## src/rtl/stream_mux_n.sv

```systemverilog
// stream_mux_n -- N-to-1 streaming multiplexer with packet locking.
//
// Selects one of NumCh valid/ready input streams and forwards it through a
// single registered output stage. Once a multi-beat packet starts, the
// source channel is locked until its last beat. In IDLE the source is either
// taken from sel (static mode) or chosen round-robin, one packet per turn.
//
// Ports:
//   clk, rst_n          clock, asynchronous active-low reset
//   mode                0 = static select via sel, 1 = round-robin
//   sel                 channel index used in static mode
//   in_valid/in_ready   per-channel handshake (in_ready is one-hot or zero)
//   in_data             channel i at bits [i*DataWidth +: DataWidth]
//   in_last             per-channel end-of-packet flag
//   out_valid/out_ready registered output handshake
//   out_data, out_last  registered beat and end-of-packet flag
//   out_ch              channel that produced the current output beat
//   busy                high while a packet is locked
module stream_mux_n #(
  parameter int DataWidth = 8,
  parameter int NumCh     = 4,
  parameter int SelWidth  = $clog2(NumCh)
) (
  input  logic                       clk,
  input  logic                       rst_n,
  input  logic                       mode,
  input  logic [SelWidth-1:0]        sel,
  input  logic [NumCh-1:0]           in_valid,
  output logic [NumCh-1:0]           in_ready,
  input  logic [NumCh*DataWidth-1:0] in_data,
  input  logic [NumCh-1:0]           in_last,
  output logic                       out_valid,
  input  logic                       out_ready,
  output logic [DataWidth-1:0]       out_data,
  output logic                       out_last,
  output logic [SelWidth-1:0]        out_ch,
  output logic                       busy
);

  typedef enum logic {IDLE, LOCKED} state_t;

  state_t                state;
  logic [SelWidth-1:0]   grant;
  logic [SelWidth-1:0]   rr_ptr;

  logic                  load_en;
  logic                  cand_vld;
  logic [SelWidth-1:0]   cand;
  logic [DataWidth-1:0]  cand_data;
  logic                  cand_last;
  logic                  accept;

  assign load_en = !out_valid || out_ready;

  // Candidate selection
  always_comb begin
    cand     = '0;
    cand_vld = 1'b0;
    if (state == LOCKED) begin
      cand     = grant;
      cand_vld = 1'b1;
    end else if (!mode) begin
      // An out-of-range sel matches no channel, so there is no candidate.
      for (int i = 0; i < NumCh; i++) begin
        if (int'(sel) == i && in_valid[i]) begin
          cand     = SelWidth'(i);
          cand_vld = 1'b1;
        end
      end
    end else begin
      // Walk from the farthest offset down to rr_ptr+1 so the nearest
      // valid channel after rr_ptr is the last one written and wins.
      for (int k = NumCh; k >= 1; k--) begin
        for (int i = 0; i < NumCh; i++) begin
          if (i == (int'(rr_ptr) + k) % NumCh && in_valid[i]) begin
            cand     = SelWidth'(i);
            cand_vld = 1'b1;
          end
        end
      end
    end
  end

  // Handshake and beat mux
  always_comb begin
    in_ready  = '0;
    cand_data = '0;
    cand_last = 1'b0;
    for (int i = 0; i < NumCh; i++) begin
      // rst_n gating keeps in_ready low during reset even though the
      // empty output stage would otherwise allow a load.
      in_ready[i] = rst_n && load_en && cand_vld && (int'(cand) == i);
      if (int'(cand) == i) begin
        cand_data = in_data[i*DataWidth +: DataWidth];
        cand_last = in_last[i];
      end
    end
  end

  assign accept = |(in_ready & in_valid);

  // Output register and packet FSM
  always_ff @(posedge clk or negedge rst_n) begin
    if (!rst_n) begin
      state     <= IDLE;
      grant     <= '0;
      rr_ptr    <= SelWidth'(NumCh - 1);
      out_valid <= 1'b0;
      out_data  <= '0;
      out_last  <= 1'b0;
      out_ch    <= '0;
    end else begin
      if (accept) begin
        out_valid <= 1'b1;
        out_data  <= cand_data;
        out_last  <= cand_last;
        out_ch    <= cand;
        case (state)
          IDLE: begin
            if (cand_last) begin
              rr_ptr <= cand;
            end else begin
              state <= LOCKED;
              grant <= cand;
            end
          end
          LOCKED: begin
            if (cand_last) begin
              state  <= IDLE;
              rr_ptr <= grant;
            end
          end
          default: state <= IDLE;
        endcase
      end else if (out_ready) begin
        out_valid <= 1'b0;
      end
    end
  end

  assign busy = (state == LOCKED);

endmodule

```

## config.mk

```make
export PLATFORM = ihp-sg13g2
export DESIGN_NAME = stream_mux_n
export DESIGN_NICKNAME = d
export VERILOG_FILES = /design/src/rtl/stream_mux_n.sv
export SDC_FILE = /design/constraint.sdc
export NUM_CORES = 1
export LEC_CHECK = 0
export BUFFER_PORTS_ARGS = -buffer_cell sg13g2_buf_2
export CAP_MARGIN = 0
export CORE_MARGIN = 18
export CORE_UTILIZATION = 40
export DETAILED_ROUTE_END_ITERATION = 6
export GPL_TIMING_DRIVEN = 0
export PLACE_DENSITY = 0.67
export SLEW_MARGIN = 20
export SYNTH_ARGS = -nofsm -noshare
export SYNTH_HDL_FRONTEND = slang
export SYNTH_SLANG_ARGS = --single-unit
export TNS_END_PERCENT = 10
```

## constraint.sdc

```tcl
create_clock -name clk -period 2.4 [get_ports clk]
set_input_delay 0.12 -clock clk [delete_from_list [all_inputs] [get_ports clk]]
set_output_delay 0.12 -clock clk [all_outputs]
set_load 0.01 [all_outputs]
```

---- Yosys cells after proc, flatten, opt, wreduce, memory -nomap -nowiden ----
Cells that the tools add are included.
operators by class
  reductions and logical operators ........ 42
  $lt $le $gt $ge ......................... 0
  add/sub/neg operators ................... 4
  equal/unequal tests ..................... 20
  multiplexer cells ....................... 56
  bitwise operators ....................... 7
  $mul .................................... 0
  div/mod/pow operators ................... 0
  shifts and indexed selects .............. 0
operators with widths
  cell                                                   number
  logical NOT 32 bit                                     4
  2-to-1 mux 2 bit                                       20
  2-to-1 mux 8 bit                                       4
  2-to-1 mux 1 bit                                       31
  logical AND 1 bit                                      26
  == test 3 bit, first input constant                    8
  == test 2 x 3 -> 1 bit, first input constant           4
  == test 2 bit, second input constant                   4
  OR reduction 2 bit                                     4
  AND reduction 3 bit                                    2
  adder 2 x 1 -> 2 bit, second input constant            2
  adder 2 bit, second input constant                     2
  bitwise AND 1 bit, first input constant                4
  bitwise AND 4 bit                                      1
  == test 2 x 1 -> 1 bit, second input constant          2
  logical NOT 2 bit                                      2
  one-hot mux 2 bit (2 select lines)                     1
  OR reduction 4 bit                                     1
  inequality test 2 x 1 -> 1 bit, second input constant  1
  inequality test 2 bit, second input constant           1
  NOT 1 bit                                              2
  nonzero test 2 bit                                     1
  logical NOT 1 bit                                      1
  logical OR 1 bit                                       1
word-level totals
  word-level logic and storage cells ...... 136
  latch bits .............................. 0
  output and inout bits ................... 17
  ROM bits ................................ 0
  bits of input ports ..................... 46
  memories kept ........................... 0
  register bits ........................... 17
  memory bits (writable) .................. 0

---- Depth between registers and ports, before layout ----
Gate-level depths: netlist of the first run.
  word-level depth ........................ 29
  mapped depth ............................ 11

---- Least setup slack after synthesis of the first run ----
No wires, ideal clock.
  path type ............................... register to register
  start ................................... register state (netlist: busy)
  end ..................................... register out_ch[1]
  library setup time ...................... 0.120 ns
  path slack .............................. 0.930 ns
  stages on the path, launching flop included .. 11
  arrival ................................. 1.350 ns
  buffers on the path ..................... 3
  cell sequence ........................... dfrbpq_1 > or2_1 > a21oi_1 > a21o_1 > a21o_1 > buf_4 > nand4_1 > and2_1 > buf_4 > buf_16 > mux2_1
between the ends
  word-level cells in the longest chain between the ends .. 5
RTL lines
  what                                                         RTL line  source
  start, declared                                              42        state_t state;
  start signal, assigned                                       105       state <= IDLE;
  start signal, assigned                                       123       state <= LOCKED;
  start signal, assigned                                       129       state <= IDLE;
  2-to-1 mux 2 bit / 2-to-1 mux 1 bit (equally long branches)  59        if (state == LOCKED) begin
  == test 2 bit, or another cell as far along                  92        in_ready[i] = rst_n && load_en && cand_vld && (int'(cand) == i);
  logical AND 1 bit                                            92
  bitwise AND 4 bit                                            100       assign accept = |(in_ready & in_valid);
  OR reduction 4 bit                                           100
  end signal, assigned                                         117       out_ch <= cand;
  end, declared                                                36        output logic [SelWidth-1:0] out_ch,
Several ways; a longest one is shown, not always the timed one.
A chain may end at the register's enable or synchronous reset.

---- Final worst setup path of the first run ----
  start ................................... register rr_ptr[1]
  end ..................................... register out_ch[1]
between the ends
  word-level cells in the longest chain between the ends .. 27
RTL lines
  what                            RTL line  source
  start, declared                 44        logic [SelWidth-1:0] rr_ptr;
  start signal, assigned          107       rr_ptr <= SelWidth'(NumCh - 1);
  start signal, assigned          121       rr_ptr <= cand;
  start signal, assigned          130       rr_ptr <= grant;
  adder 2 x 1 -> 2 bit            75        if (i == (int'(rr_ptr) + k) % NumCh && in_valid[i]) begin
  OR reduction 2 bit (no line)    --
  bitwise AND 1 bit (no line)     --
  logical NOT 32 bit              75
  logical AND 1 bit               75
  2-to-1 mux 1 bit (16 in a row)  75
  2-to-1 mux 1 bit                62        end else if (!mode) begin
  2-to-1 mux 1 bit                59
  logical AND 1 bit (2 in a row)  92
  bitwise AND 4 bit               100
  OR reduction 4 bit              100
Several ways; a longest one is shown, not always the timed one.

==> results of run 1 <==
cell usage in the layout, fill, tap and decap left out:
cell type  instances
buf_2             61
dfrbpq_1          17
nand2_1           11
o21ai_1           10
buf_1             10
mux2_1             9
inv_1              9
a21oi_1            9
mux4_1             9
buf_4              8
nor2_1             7
nand3_1            7
a21o_1             7
nor2b_1            6
nand4_1            5
a221oi_1           4
nand2b_1           4
nand3b_1           3
and3_1             3
or2_1              3
a22oi_1            3
mux2_2             3
buf_8              2
a21oi_2            2
or2_2              2
and2_1             2
nor2b_2            1
and4_1             1
nor4_1             1
inv_4              1
buf_16             1
routing by layer:
| layer | global-route usage [%] | share of wire (%) | vias up |
|---|---|---|---|
| Metal1 | - | - | 713 |
| Metal5 | 0 | 0 | - |
| Metal4 | 0 | 1.7 | 0 |
| Metal2 | 17.8 | 58 | 625 |
| Metal3 | 9.87 | 40 | 20 |
per-stage QoR:
step                std cells  utilization, %
global placement          205            51.2
detailed placement        213            52.2
CTS                       221            53.7
floorplan                 144               -
finish                    221            53.7
global route              221            53.7
state kept, by name, indices dropped and copies added (netlist names):
signal and flops:
busy 1, grant 2, out_ch 2, out_data 8, out_last 1, out_valid 1, rr_ptr 2
worst max-delay path, stage by stage, from the launching register on:
cell,delay [ns]
dfrbpq_1,0.21
buf_8,0.08
buf_1,0.15
nand2_1,0.08
a22oi_1,0.09
or2_1,0.13
a21o_1,0.13
buf_4,0.12
nand4_1,0.32
and2_1,0.16
buf_4,0.10
buf_16,0.08
buf_1,0.17
mux2_1,0.17
power by group through the flow:
stage / Sequential, mW / Clock [mW] / Combinational (mW)
6_report: 0.629 / 0.149 / 0.946
5_1_grt: 0.644 / 0.168 / 1.02
4_1_cts: 0.632 / 0.154 / 0.950
3_5_place_dp: 0.634 / 0 / 0.947
3_3_place_gp: 0.632 / 0 / 0.912
2_1_floorplan: 0.643 / 0 / 0.673
worst max path at each step:
| stage | start | end | slack, ns |
|---|---|---|---|
| floorplan | busy | out_ch[1] | 0.93 |
| global placement | rr_ptr[0] | out_ch[1] | 0.73 |
| detailed placement | rr_ptr[1] | out_data[1] | 0.34 |
| CTS | rr_ptr[1] | out_ch[1] | 0.32 |
| global route | rr_ptr[1] | out_ch[1] | 0.12 |
| finish | rr_ptr[1] | out_ch[1] | 0.28 |
cells by family (layout without fill, tap and decap cells):
group,count (synthesis),in the layout
and+or+nand+nor,56,56
muxes,21,21
DFF,17,17
AOI/OAI and AO/OA,35,35
buffers and inverters,15,92
cell type report:
type	instances	share of cell area, %
Clock buffer	5	2.27
Buffer	8	4.71
Clock inverter	3	0.511
Timing Repair Buffer	69	19.1
Sequential cell	17	26.1
Inverter	7	1.36
Multi-Input combinational cell	112	45.9
==> impl_results.md, run 1 <==
* DRC errors left at 0
* Largest net degree at the start of global routing at 9
* Vias per inst at 6.14
* Warnings, synthesis at 1
* Required time of the critical path at 2.47 ns
* Setup TNS Final at 0 ns
* FILL cells at 352
* Syn nets at 190
* Worst hold start: out_ready
* Simple-gate portion of the synthesized area at 20.9%
* Worst Setup Start Kind: register
* Row count at 20
* Total power at 1.72 mW
* DRT Metal2 WL at 3.63 mm
* Slew Viols, Final at 0
* F_max at 473 MHz
* Compound-Gate Fraction of Synth Area at 15.3%
* P per Cell Area at 540 mW/mm^2
* Syn-to-layout area delta at 28.1%
* Worst hold margin at 0.132 ns
* 1st-iter DRT viols at 75
* CTS buffer count at 5
* R2R Path End: out_ch[1]
* Sequential share of power at 36.5%
* Metal4 wire len at 105 um
* Xor and xnor fraction of the mapped netlist area at 0%
* Root Buffer: buf_4
* Top cells by count, synth: dfrbpq_1 (17), nand2_1 (11), o21ai_1 (10)
* Avg Inst Size Synth at 17.3 um^2
* Die span in x at 115 um
* Final Cycle Share at 88.2%
* Vias in the first global route at 1,439
* Syn Std Cell Area at 0.00249 mm^2
* # Taps at 0
* Total core area at 0.00595 mm^2
* Max-cap viol count at 0
* Final setup fails at 0
* Ant. Diodes at 0
* Arr. time, crit path at 2.18 ns
* CTS hold repair buffers at 0
* Final worst slack at 0.284 ns
* Ranking of synthesized cells by area: dfrbpq_1 (33%), mux4_1 (14%), mux2_1 (6.5%)
* Critical R2R Launch: rr_ptr[1]
* Multi-input logic area at 0.00147 mm^2
* Total congestion overflow at 0
* Hold EP: out_valid
* H-tree levels at 2
* PortBufs at 61
* Worst min path class: primary input to register
* Final hold violations at 0
* Die area at 0.0132 mm^2
* Clock net sink count at 17
* First-pass GRT wire length at 9.64 mm
* Peak supply drop at 6.15 mV
* Sequential element share of the synthesized area at 33.4%
* Main combinational cell family by area after synthesis: multiplexers
* CTS clk-pin slew, worst paths at 0.04 ns
* Most common cell in the netlist: dfrbpq_1
* Cell Area, Placed at 0.00311 mm^2
* Post-synth cell types at 30
* Mux contribution to synthesized area at 22.7%
* Post-DP HPWL at 5.26 mm
* Yosys top cell area share at 33.4%
* DR vias at 1,358
* Length of routed Metal3 wiring at 2.52 mm
* DRT Pass-1 Iters at 4
* Dpl ws at 0.343 ns
* Relative slew slack at 85.2%
* Setup Skew at 0.00367 ns
* Hold depth at 3
* Reg2Reg Depth at 13
* Die H at 115 um
* Clk buf depth at 2
* Flops & latches, synth at 17
* Worst-path maximum fanout at 8
* Net switching power figure at 0.540 mW
* DRT antenna net count at 0
* Routed WL at 6.25 mm
* CTS tree: done
* Initial Utilization at 41.9%
* WL/cell at 28.3 um
* Postcts setup bufs at 0
* Post-CTS resize count at 0
* P_int at 1.19 mW
* Final min period at 2.12 ns
* Critical setup path kind: register to register
* Synth Flop Type: dfrbpq_1
* CP endpoint kind: register
* Synth area leader: dfrbpq_1
* Seq. cell area at 833 um^2
* Outcome: complete, no violations
* Nets at 266
* Actual slew at the worst max-slew pin at 0.371 ns
* Sw Share at 31.3%
* Combinational share of power at 54.8%
* Leakage power at 191 nW
* Clk Latency, worst-skew pair at 0.19 ns
* RD Place Congestion at 0.580
* Initial antenna violation count at 0
* Reg2reg setup slack at 0.28 ns
* Cell count after synthesis at 144
* Max-fanout violation count at 0
* Ports at 63
* Unrepaired setup endpoints after global routing: no
* Clock power share at 8.7%
* Share of post-route cells with drive strength above 1 at 36.7%
* Total track usage at 6.69%
* Fin area at 0.00320 mm^2
No activity file was read; power rests on OpenSTA's default activity.
==> inputs of run 2 (changes only) <==
- PLACE_DENSITY: 0.67 -> 0.69
- clock period: 2.4 -> 1.7 ns (I/O delays scaled with it)
==> run 2 against run 1 <==
Combinational power rose by 56%. Sequential share of layout area fell by 1.3 points. Non-clock buffer count rose by 9.
==> impl_results.md, run 2 (synthesis gave the netlist of run 1 again) <==
* Outcome: complete, no violations (unchanged)
* WL/cell at 28.1 um (was 28.3 um)
* Share of post-route cells with drive strength above 1 at 38.7% (was 36.7%)
* Die area at 0.0132 mm^2 (unchanged)
* Post-DP HPWL at 5.25 mm (was 5.26 mm)
* Cell Area, Placed at 0.00310 mm^2 (was 0.00311 mm^2)
* Relative slew slack at 90.6% (was 85.2%)
* Setup TNS Final at 0 ns (unchanged)
* Final Cycle Share at 96.2% (was 88.2%)
* Net switching power figure at 0.797 mW (was 0.540 mW)
* Worst min path class: primary input to asynchronous set/reset pin (was primary input to register)
* Max-fanout violation count at 0 (unchanged)
* Max-cap viol count at 0 (unchanged)
* P_int at 1.79 mW (was 1.19 mW)
* Slew Viols, Final at 0 (unchanged)
* WP buf/inv at 7 (was 6)
* Final hold violations at 0 (unchanged)
* CTS tree: done (unchanged)
* Peak supply drop at 4.39 mV (was 6.15 mV)
* Most common cell after layout, fill and taps aside: buf_2 (unchanged)
* Sequential share of power at 34.6% (was 36.5%)
* Combinational share of power at 57.1% (was 54.8%)
* Metal4 wire len at 250 um (was 105 um)
* First-pass GRT wire length at 9.57 mm (was 9.64 mm)
* Unrepaired setup endpoints after global routing: yes (was no)
* # Taps at 0 (unchanged)
* Dpl ws at -0.384 ns (was 0.343 ns)
* Routed WL at 6.47 mm (was 6.25 mm)
* Row count at 20 (unchanged)
* Clock net sink count at 17 (unchanged)
* Top reg by flops: out_data (unchanged)
* Sw Share at 30.8% (was 31.3%)
* Crit-path leading delay family: buffers and inverters (unchanged)
* Largest register FFs at 8 (unchanged)
* PortBufs at 61 (unchanged)
* Actual slew at the worst max-slew pin at 0.236 ns (was 0.371 ns)
* Total core area at 0.00595 mm^2 (unchanged)
* DRT Pass-1 Iters at 4 (unchanged)
* Die H at 115 um (unchanged)
* Ports at 63 (unchanged)
* Most frequent cells in the layout: buf_2 (62), buf_1 (15), dfrbpq_1 (15) (was buf_2 (61), dfrbpq_1 (17), nand2_1 (11))
* Required time of the critical path at 1.77 ns (was 2.47 ns)
* DRT Metal2 WL at 3.64 mm (was 3.63 mm)
* DR vias at 1,411 (was 1,358)
* CTS hold repair buffers at 0 (unchanged)
* Largest net degree at the start of global routing at 9 (unchanged)
* H-tree levels at 2 (unchanged)
* Worst path cell trace: buf_8 > buf_16 > nand2_2 > a22oi_1 > or2_1 > buf_1 > buf_1 > a221oi_1 > a21oi_2 > and2_1 > buf_8 > buf_16 > buf_16 > mux2_1 (was buf_8 > buf_1 > nand2_1 > a22oi_1 > or2_1 > a21o_1 > buf_4 > nand4_1 > and2_1 > buf_4 > buf_16 > buf_1 > mux2_1)
* CP max stage delay at 0.20 ns (was 0.32 ns)
* Final setup fails at 0 (unchanged)
* Final min period at 1.64 ns (was 2.12 ns)
* Arr. time, crit path at 1.71 ns (was 2.18 ns)
* CTS buffer count at 5 (unchanged)
* Total track usage at 6.63% (was 6.69%)
* 1st-iter DRT viols at 102 (was 75)
* Final worst slack at 0.0647 ns (was 0.284 ns)
* Die span in x at 115 um (unchanged)
* CTS clk-pin slew, worst paths at 0.04 ns (about the same)
* Leakage power at 187 nW (was 191 nW)
* Clk buf depth at 2 (unchanged)
* Worst-path maximum fanout at 8 (unchanged)
* Critical R2R Launch: rr_ptr[1] (unchanged)
* Length of routed Metal3 wiring at 2.58 mm (was 2.52 mm)
* Ant. Diodes at 0 (unchanged)
* Critical setup path kind: register to register (unchanged)
* Total congestion overflow at 0 (unchanged)
* Vias per inst at 6.13 (was 6.14)
* Syn-to-layout area delta at 35.1% (was 28.1%)
* CP max stage cell: dfrbpq_2 (was nand4_1)
* F_max at 612 MHz (was 473 MHz)
* Reg2Reg Depth at 14 (was 13)
* P per Cell Area at 767 mW/mm^2 (was 540 mW/mm^2)
* Clk Latency, worst-skew pair at 0.19 ns (about the same)
* Clock power share at 8.3% (was 8.7%)
* Root Buffer: buf_4 (unchanged)
* Worst Setup Start Kind: register (unchanged)
* Reg2reg setup slack at 0.06 ns (was 0.28 ns)
* CP endpoint kind: register (unchanged)
* Nets at 275 (was 266)
* RD Place Congestion at 0.536 (was 0.580)
* DRT antenna net count at 0 (unchanged)
* R2R Path End: out_data[1] (was out_ch[1])
* Vias in the first global route at 1,479 (was 1,439)
* Initial antenna violation count at 0 (unchanged)
* Crit path top cell by count: buf_16
* Setup Skew at 0.00555 ns (was 0.00367 ns)
* Final Util at 56.6% (was 53.7%)
* DRC errors left at 0 (unchanged)
* Initial Utilization at 41.9% (unchanged)
* Fin area at 0.00337 mm^2 (was 0.00320 mm^2)
-- run 2: worst max path at each step --
stage	from	end	slack [ns]	depth (start not counted)
final	rr_ptr[1]	out_data[1]	0.06	14
after global routing	rr_ptr[0]	out_data[4]	-0.03	12
after CTS	rr_ptr[1]	out_data[4]	0.01	13
after detailed placement	rr_ptr[1]	out_data[3]	-0.38	13
after global placement	rr_ptr[1]	out_ch[1]	0.02	11
after floorplan	busy	out_ch[1]	0.23	10
-- run 2: per-stage QoR --
step | total power [mW] | std cells | hold slack [ns]
after detailed placement | 2.23 | 212 | 0.295
after global routing | 2.74 | 230 | 0.0972
after global placement | 2.18 | 205 | 0.290
final | 2.59 | 230 | 0.102
after CTS | 2.48 | 224 | 0.101
after floorplan | 1.86 | 144 | 0.182
-- run 2: per-layer routing --
metal / track usage (%) / part of all wire (%) / up-vias
Metal1: - / - / 731
Metal2: 17.1 / 56 / 641
Metal3: 9.96 / 40 / 39
Metal4: 0.330 / 3.9 / 0
Metal5: 0 / 0 / -
-- run 2: cell type report --
class | instances | area (um^2)
timing repair buffer | 78 | 762
clock buffer | 5 | 72.6
clock inverter | 3 | 16.3
multi-input combinational | 112 | 1470
sequential | 17 | 836
buffer | 8 | 169
inverter | 7 | 43.5
fill | 328 | 2580
-- run 2: power by group through the flow --
stage | Sequential (mW) | Combinational [mW] | Clock, mW
after floorplan | 0.907 | 0.951 | 0
after detailed placement | 0.896 | 1.33 | 0
after global placement | 0.893 | 1.28 | 0
after global routing | 0.915 | 1.59 | 0.241
after CTS | 0.893 | 1.37 | 0.221
final | 0.896 | 1.48 | 0.215
-- run 2: what timing repair did --
| item | 4_1_cts | 5_1_grt |
|---|---|---|
| setup buffers | 4 | 6 |
| gates resized for setup | 6 | 11 |
| pin swaps | 2 | 6 |
| endpoints found under the setup margin | 15 | 14 |
==> inputs of run 3 (changes only) <==
- SETUP_SLACK_MARGIN: unset -> 0.4
==> run 3 against run 2 <==
Critical path type unchanged. Critical endpoint is now out_data[4]. Global-route usage up 0.19 points. Final area up 2.6%. Critical path depth down 2. Via count up 5.0%. Clock power down 2%. Die area unchanged.
==> impl_results.md, run 3 (synthesis gave the netlist of run 1 again) <==
* WP buf/inv at 5 (was 7)
* Arr. time, crit path at 1.66 ns (was 1.71 ns)
* Crit-path leading delay family: simple AND/OR/NAND/NOR gates (was buffers and inverters)
* Initial antenna violation count at 0 (unchanged)
* FILL cells at 326 (was 328)
* Slew Viols, Final at 0 (unchanged)
* Row count at 20 (unchanged)
* Unrepaired setup endpoints after global routing: yes (unchanged)
* Metal4 wire len at 330 um (was 250 um)
* PortBufs at 61 (unchanged)
* Outcome: complete, no violations (unchanged)
* CTS buffer count at 5 (unchanged)
* Total core area at 0.00595 mm^2 (unchanged)
* Worst min path class: primary input to asynchronous set/reset pin (unchanged)
* Syn-to-layout area delta at 38.6% (was 35.1%)
* Clock net sink count at 17 (unchanged)
* Final hold violations at 0 (unchanged)
* Setup Skew at 0.00470 ns (was 0.00555 ns)
* Final setup fails at 0 (unchanged)
* Actual slew at the worst max-slew pin at 0.243 ns (was 0.236 ns)
* Worst path cell trace: buf_8 > buf_16 > nand3b_1 > and3_2 > and3_1 > o21ai_1 > nand4_1 > and2_1 > buf_8 > buf_16 > buf_16 > mux2_1 (was buf_8 > buf_16 > nand2_2 > a22oi_1 > or2_1 > buf_1 > buf_1 > a221oi_1 > a21oi_2 > and2_1 > buf_8 > buf_16 > buf_16 > mux2_1)
* DRT Pass-1 Iters at 4 (unchanged)
* Required time of the critical path at 1.77 ns (about the same)
* CP max stage delay at 0.21 ns (was 0.20 ns)
* CP endpoint kind: register (unchanged)
* Critical setup path kind: register to register (unchanged)
* H-tree levels at 2 (unchanged)
* Largest register FFs at 8 (unchanged)
* P per Cell Area at 771 mW/mm^2 (was 767 mW/mm^2)
* # Taps at 0 (unchanged)
* Worst-path maximum fanout at 8 (unchanged)
* Die span in x at 115 um (unchanged)
* Share of post-route cells with drive strength above 1 at 38.2% (was 38.7%)
* Top reg by flops: out_data (unchanged)
* Largest net degree at the start of global routing at 9 (unchanged)
* DRT Metal2 WL at 3.85 mm (was 3.64 mm)
* Relative slew slack at 90.3% (was 90.6%)
* Most common cell after layout, fill and taps aside: buf_2 (unchanged)
* RD Place Congestion at 0.483 (was 0.536)
* CP max stage cell: dfrbpq_2 (unchanged)
* Root Buffer: buf_4 (unchanged)
* CTS clk-pin slew, worst paths at 0.04 ns (about the same)
* Die H at 115 um (unchanged)
* Max-cap viol count at 0 (unchanged)
* Most frequent cells in the layout: buf_2 (64), buf_1 (24), dfrbpq_1 (15) (was buf_2 (62), buf_1 (15), dfrbpq_1 (15))
* DRC errors left at 0 (unchanged)
* WL/cell at 27.5 um (was 28.1 um)
* Total power at 2.67 mW (was 2.59 mW)
* Leakage power at 182 nW (was 187 nW)
* First-pass GRT wire length at 10.1 mm (was 9.57 mm)
* Peak supply drop at 7.02 mV (was 4.39 mV)
* Setup TNS Final at 0 ns (unchanged)
* Vias in the first global route at 1,568 (was 1,479)
* Final min period at 1.59 ns (was 1.64 ns)
* Total track usage at 6.82% (was 6.63%)
* Final Cycle Share at 93.5% (was 96.2%)
* Worst hold margin at 0.0916 ns (was 0.102 ns)
* Reg2reg setup slack at 0.11 ns (was 0.06 ns)
* Post-DP HPWL at 5.21 mm (was 5.25 mm)
* Crit path top cell by count: buf_16 (unchanged)
* Max-fanout violation count at 0 (unchanged)
* Highest layer used for signal routing: Metal4 (unchanged)
* Nets at 286 (was 275)
* F_max at 629 MHz (was 612 MHz)
* Clk Latency, worst-skew pair at 0.18 ns (was 0.19 ns)
* Multi-input logic area at 0.00148 mm^2 (was 0.00147 mm^2)
* Ports at 63 (unchanged)
* Die area at 0.0132 mm^2 (unchanged)
* Worst Setup Start Kind: register (unchanged)
* 1st-iter DRT viols at 85 (was 102)
* Length of routed Metal3 wiring at 2.44 mm (was 2.58 mm)
* Seq. cell area at 836 um^2 (unchanged)
* Ant. Diodes at 0 (unchanged)
* Vias per inst at 6.15 (was 6.13)
* DR vias at 1,481 (was 1,411)
* CTS hold repair buffers at 0 (unchanged)
* DRT antenna net count at 0 (unchanged)
* Routed WL at 6.63 mm (was 6.47 mm)
* CTS tree: done (unchanged)
* Initial Utilization at 41.9% (unchanged)
* Total congestion overflow at 0 (unchanged)
* Clk buf depth at 2 (unchanged)
run 3: cell count changes in the layout (fill, tap and decap cells not counted), sizes merged:
cell  delta
buf     +11
run 3: metrics by stage:
stage                     worst slack [ns]  std cells  utilization [%]  cell area [um^2]
after floorplan                      0.238        144                -              2520
after CTS                            0.148        238             57.7              3430
final                                0.111        241             58.1              3460
after detailed placement            -0.372        212             52.5              3120
after global placement              0.0323        205             51.6              3070
after global routing                0.0154        241             58.1              3460
run 3: worst paths after layout:
path / cells past startpoint / to / start
max reg2reg: 12 / out_data[4] / rr_ptr[1]
min: 1 / out_data[1] / rst_n
max: 12 / out_data[4] / rr_ptr[1]
max in group asynchronous: 3 / grant[0] / rst_n
min reg2reg: 2 / out_last / out_last
min in group clk: 3 / out_valid / out_ready
run 3: layer usage:
metal	up-vias	GRT usage (%)
Metal5	-	0
Metal2	674	18.7
Metal3	55	9.42
Metal4	0	0.366
Metal1	752	-
run 3: cell type report:
type	count	area share, %
multi-input cells	112	42.7
flip-flops and latches	17	24.2
clock buffers	5	2.10
inverters	7	1.26
plain buffers	8	4.93
clock inverters	3	0.472
repair buffers	89	24.4
run 3: timing repair:
item                                    4_1_cts  5_1_grt
resized for setup                            13        2
hold endpoints to repair                      0        0
endpoints found under the setup margin       21       21
setup buffers                                18        3
pin swaps                                     5        4
run 3: power breakdown:
part | internal [mW] | switching (mW)
Clock | 0.113 | 0.0964
Combinational | 0.911 | 0.650
Sequential | 0.814 | 0.0823
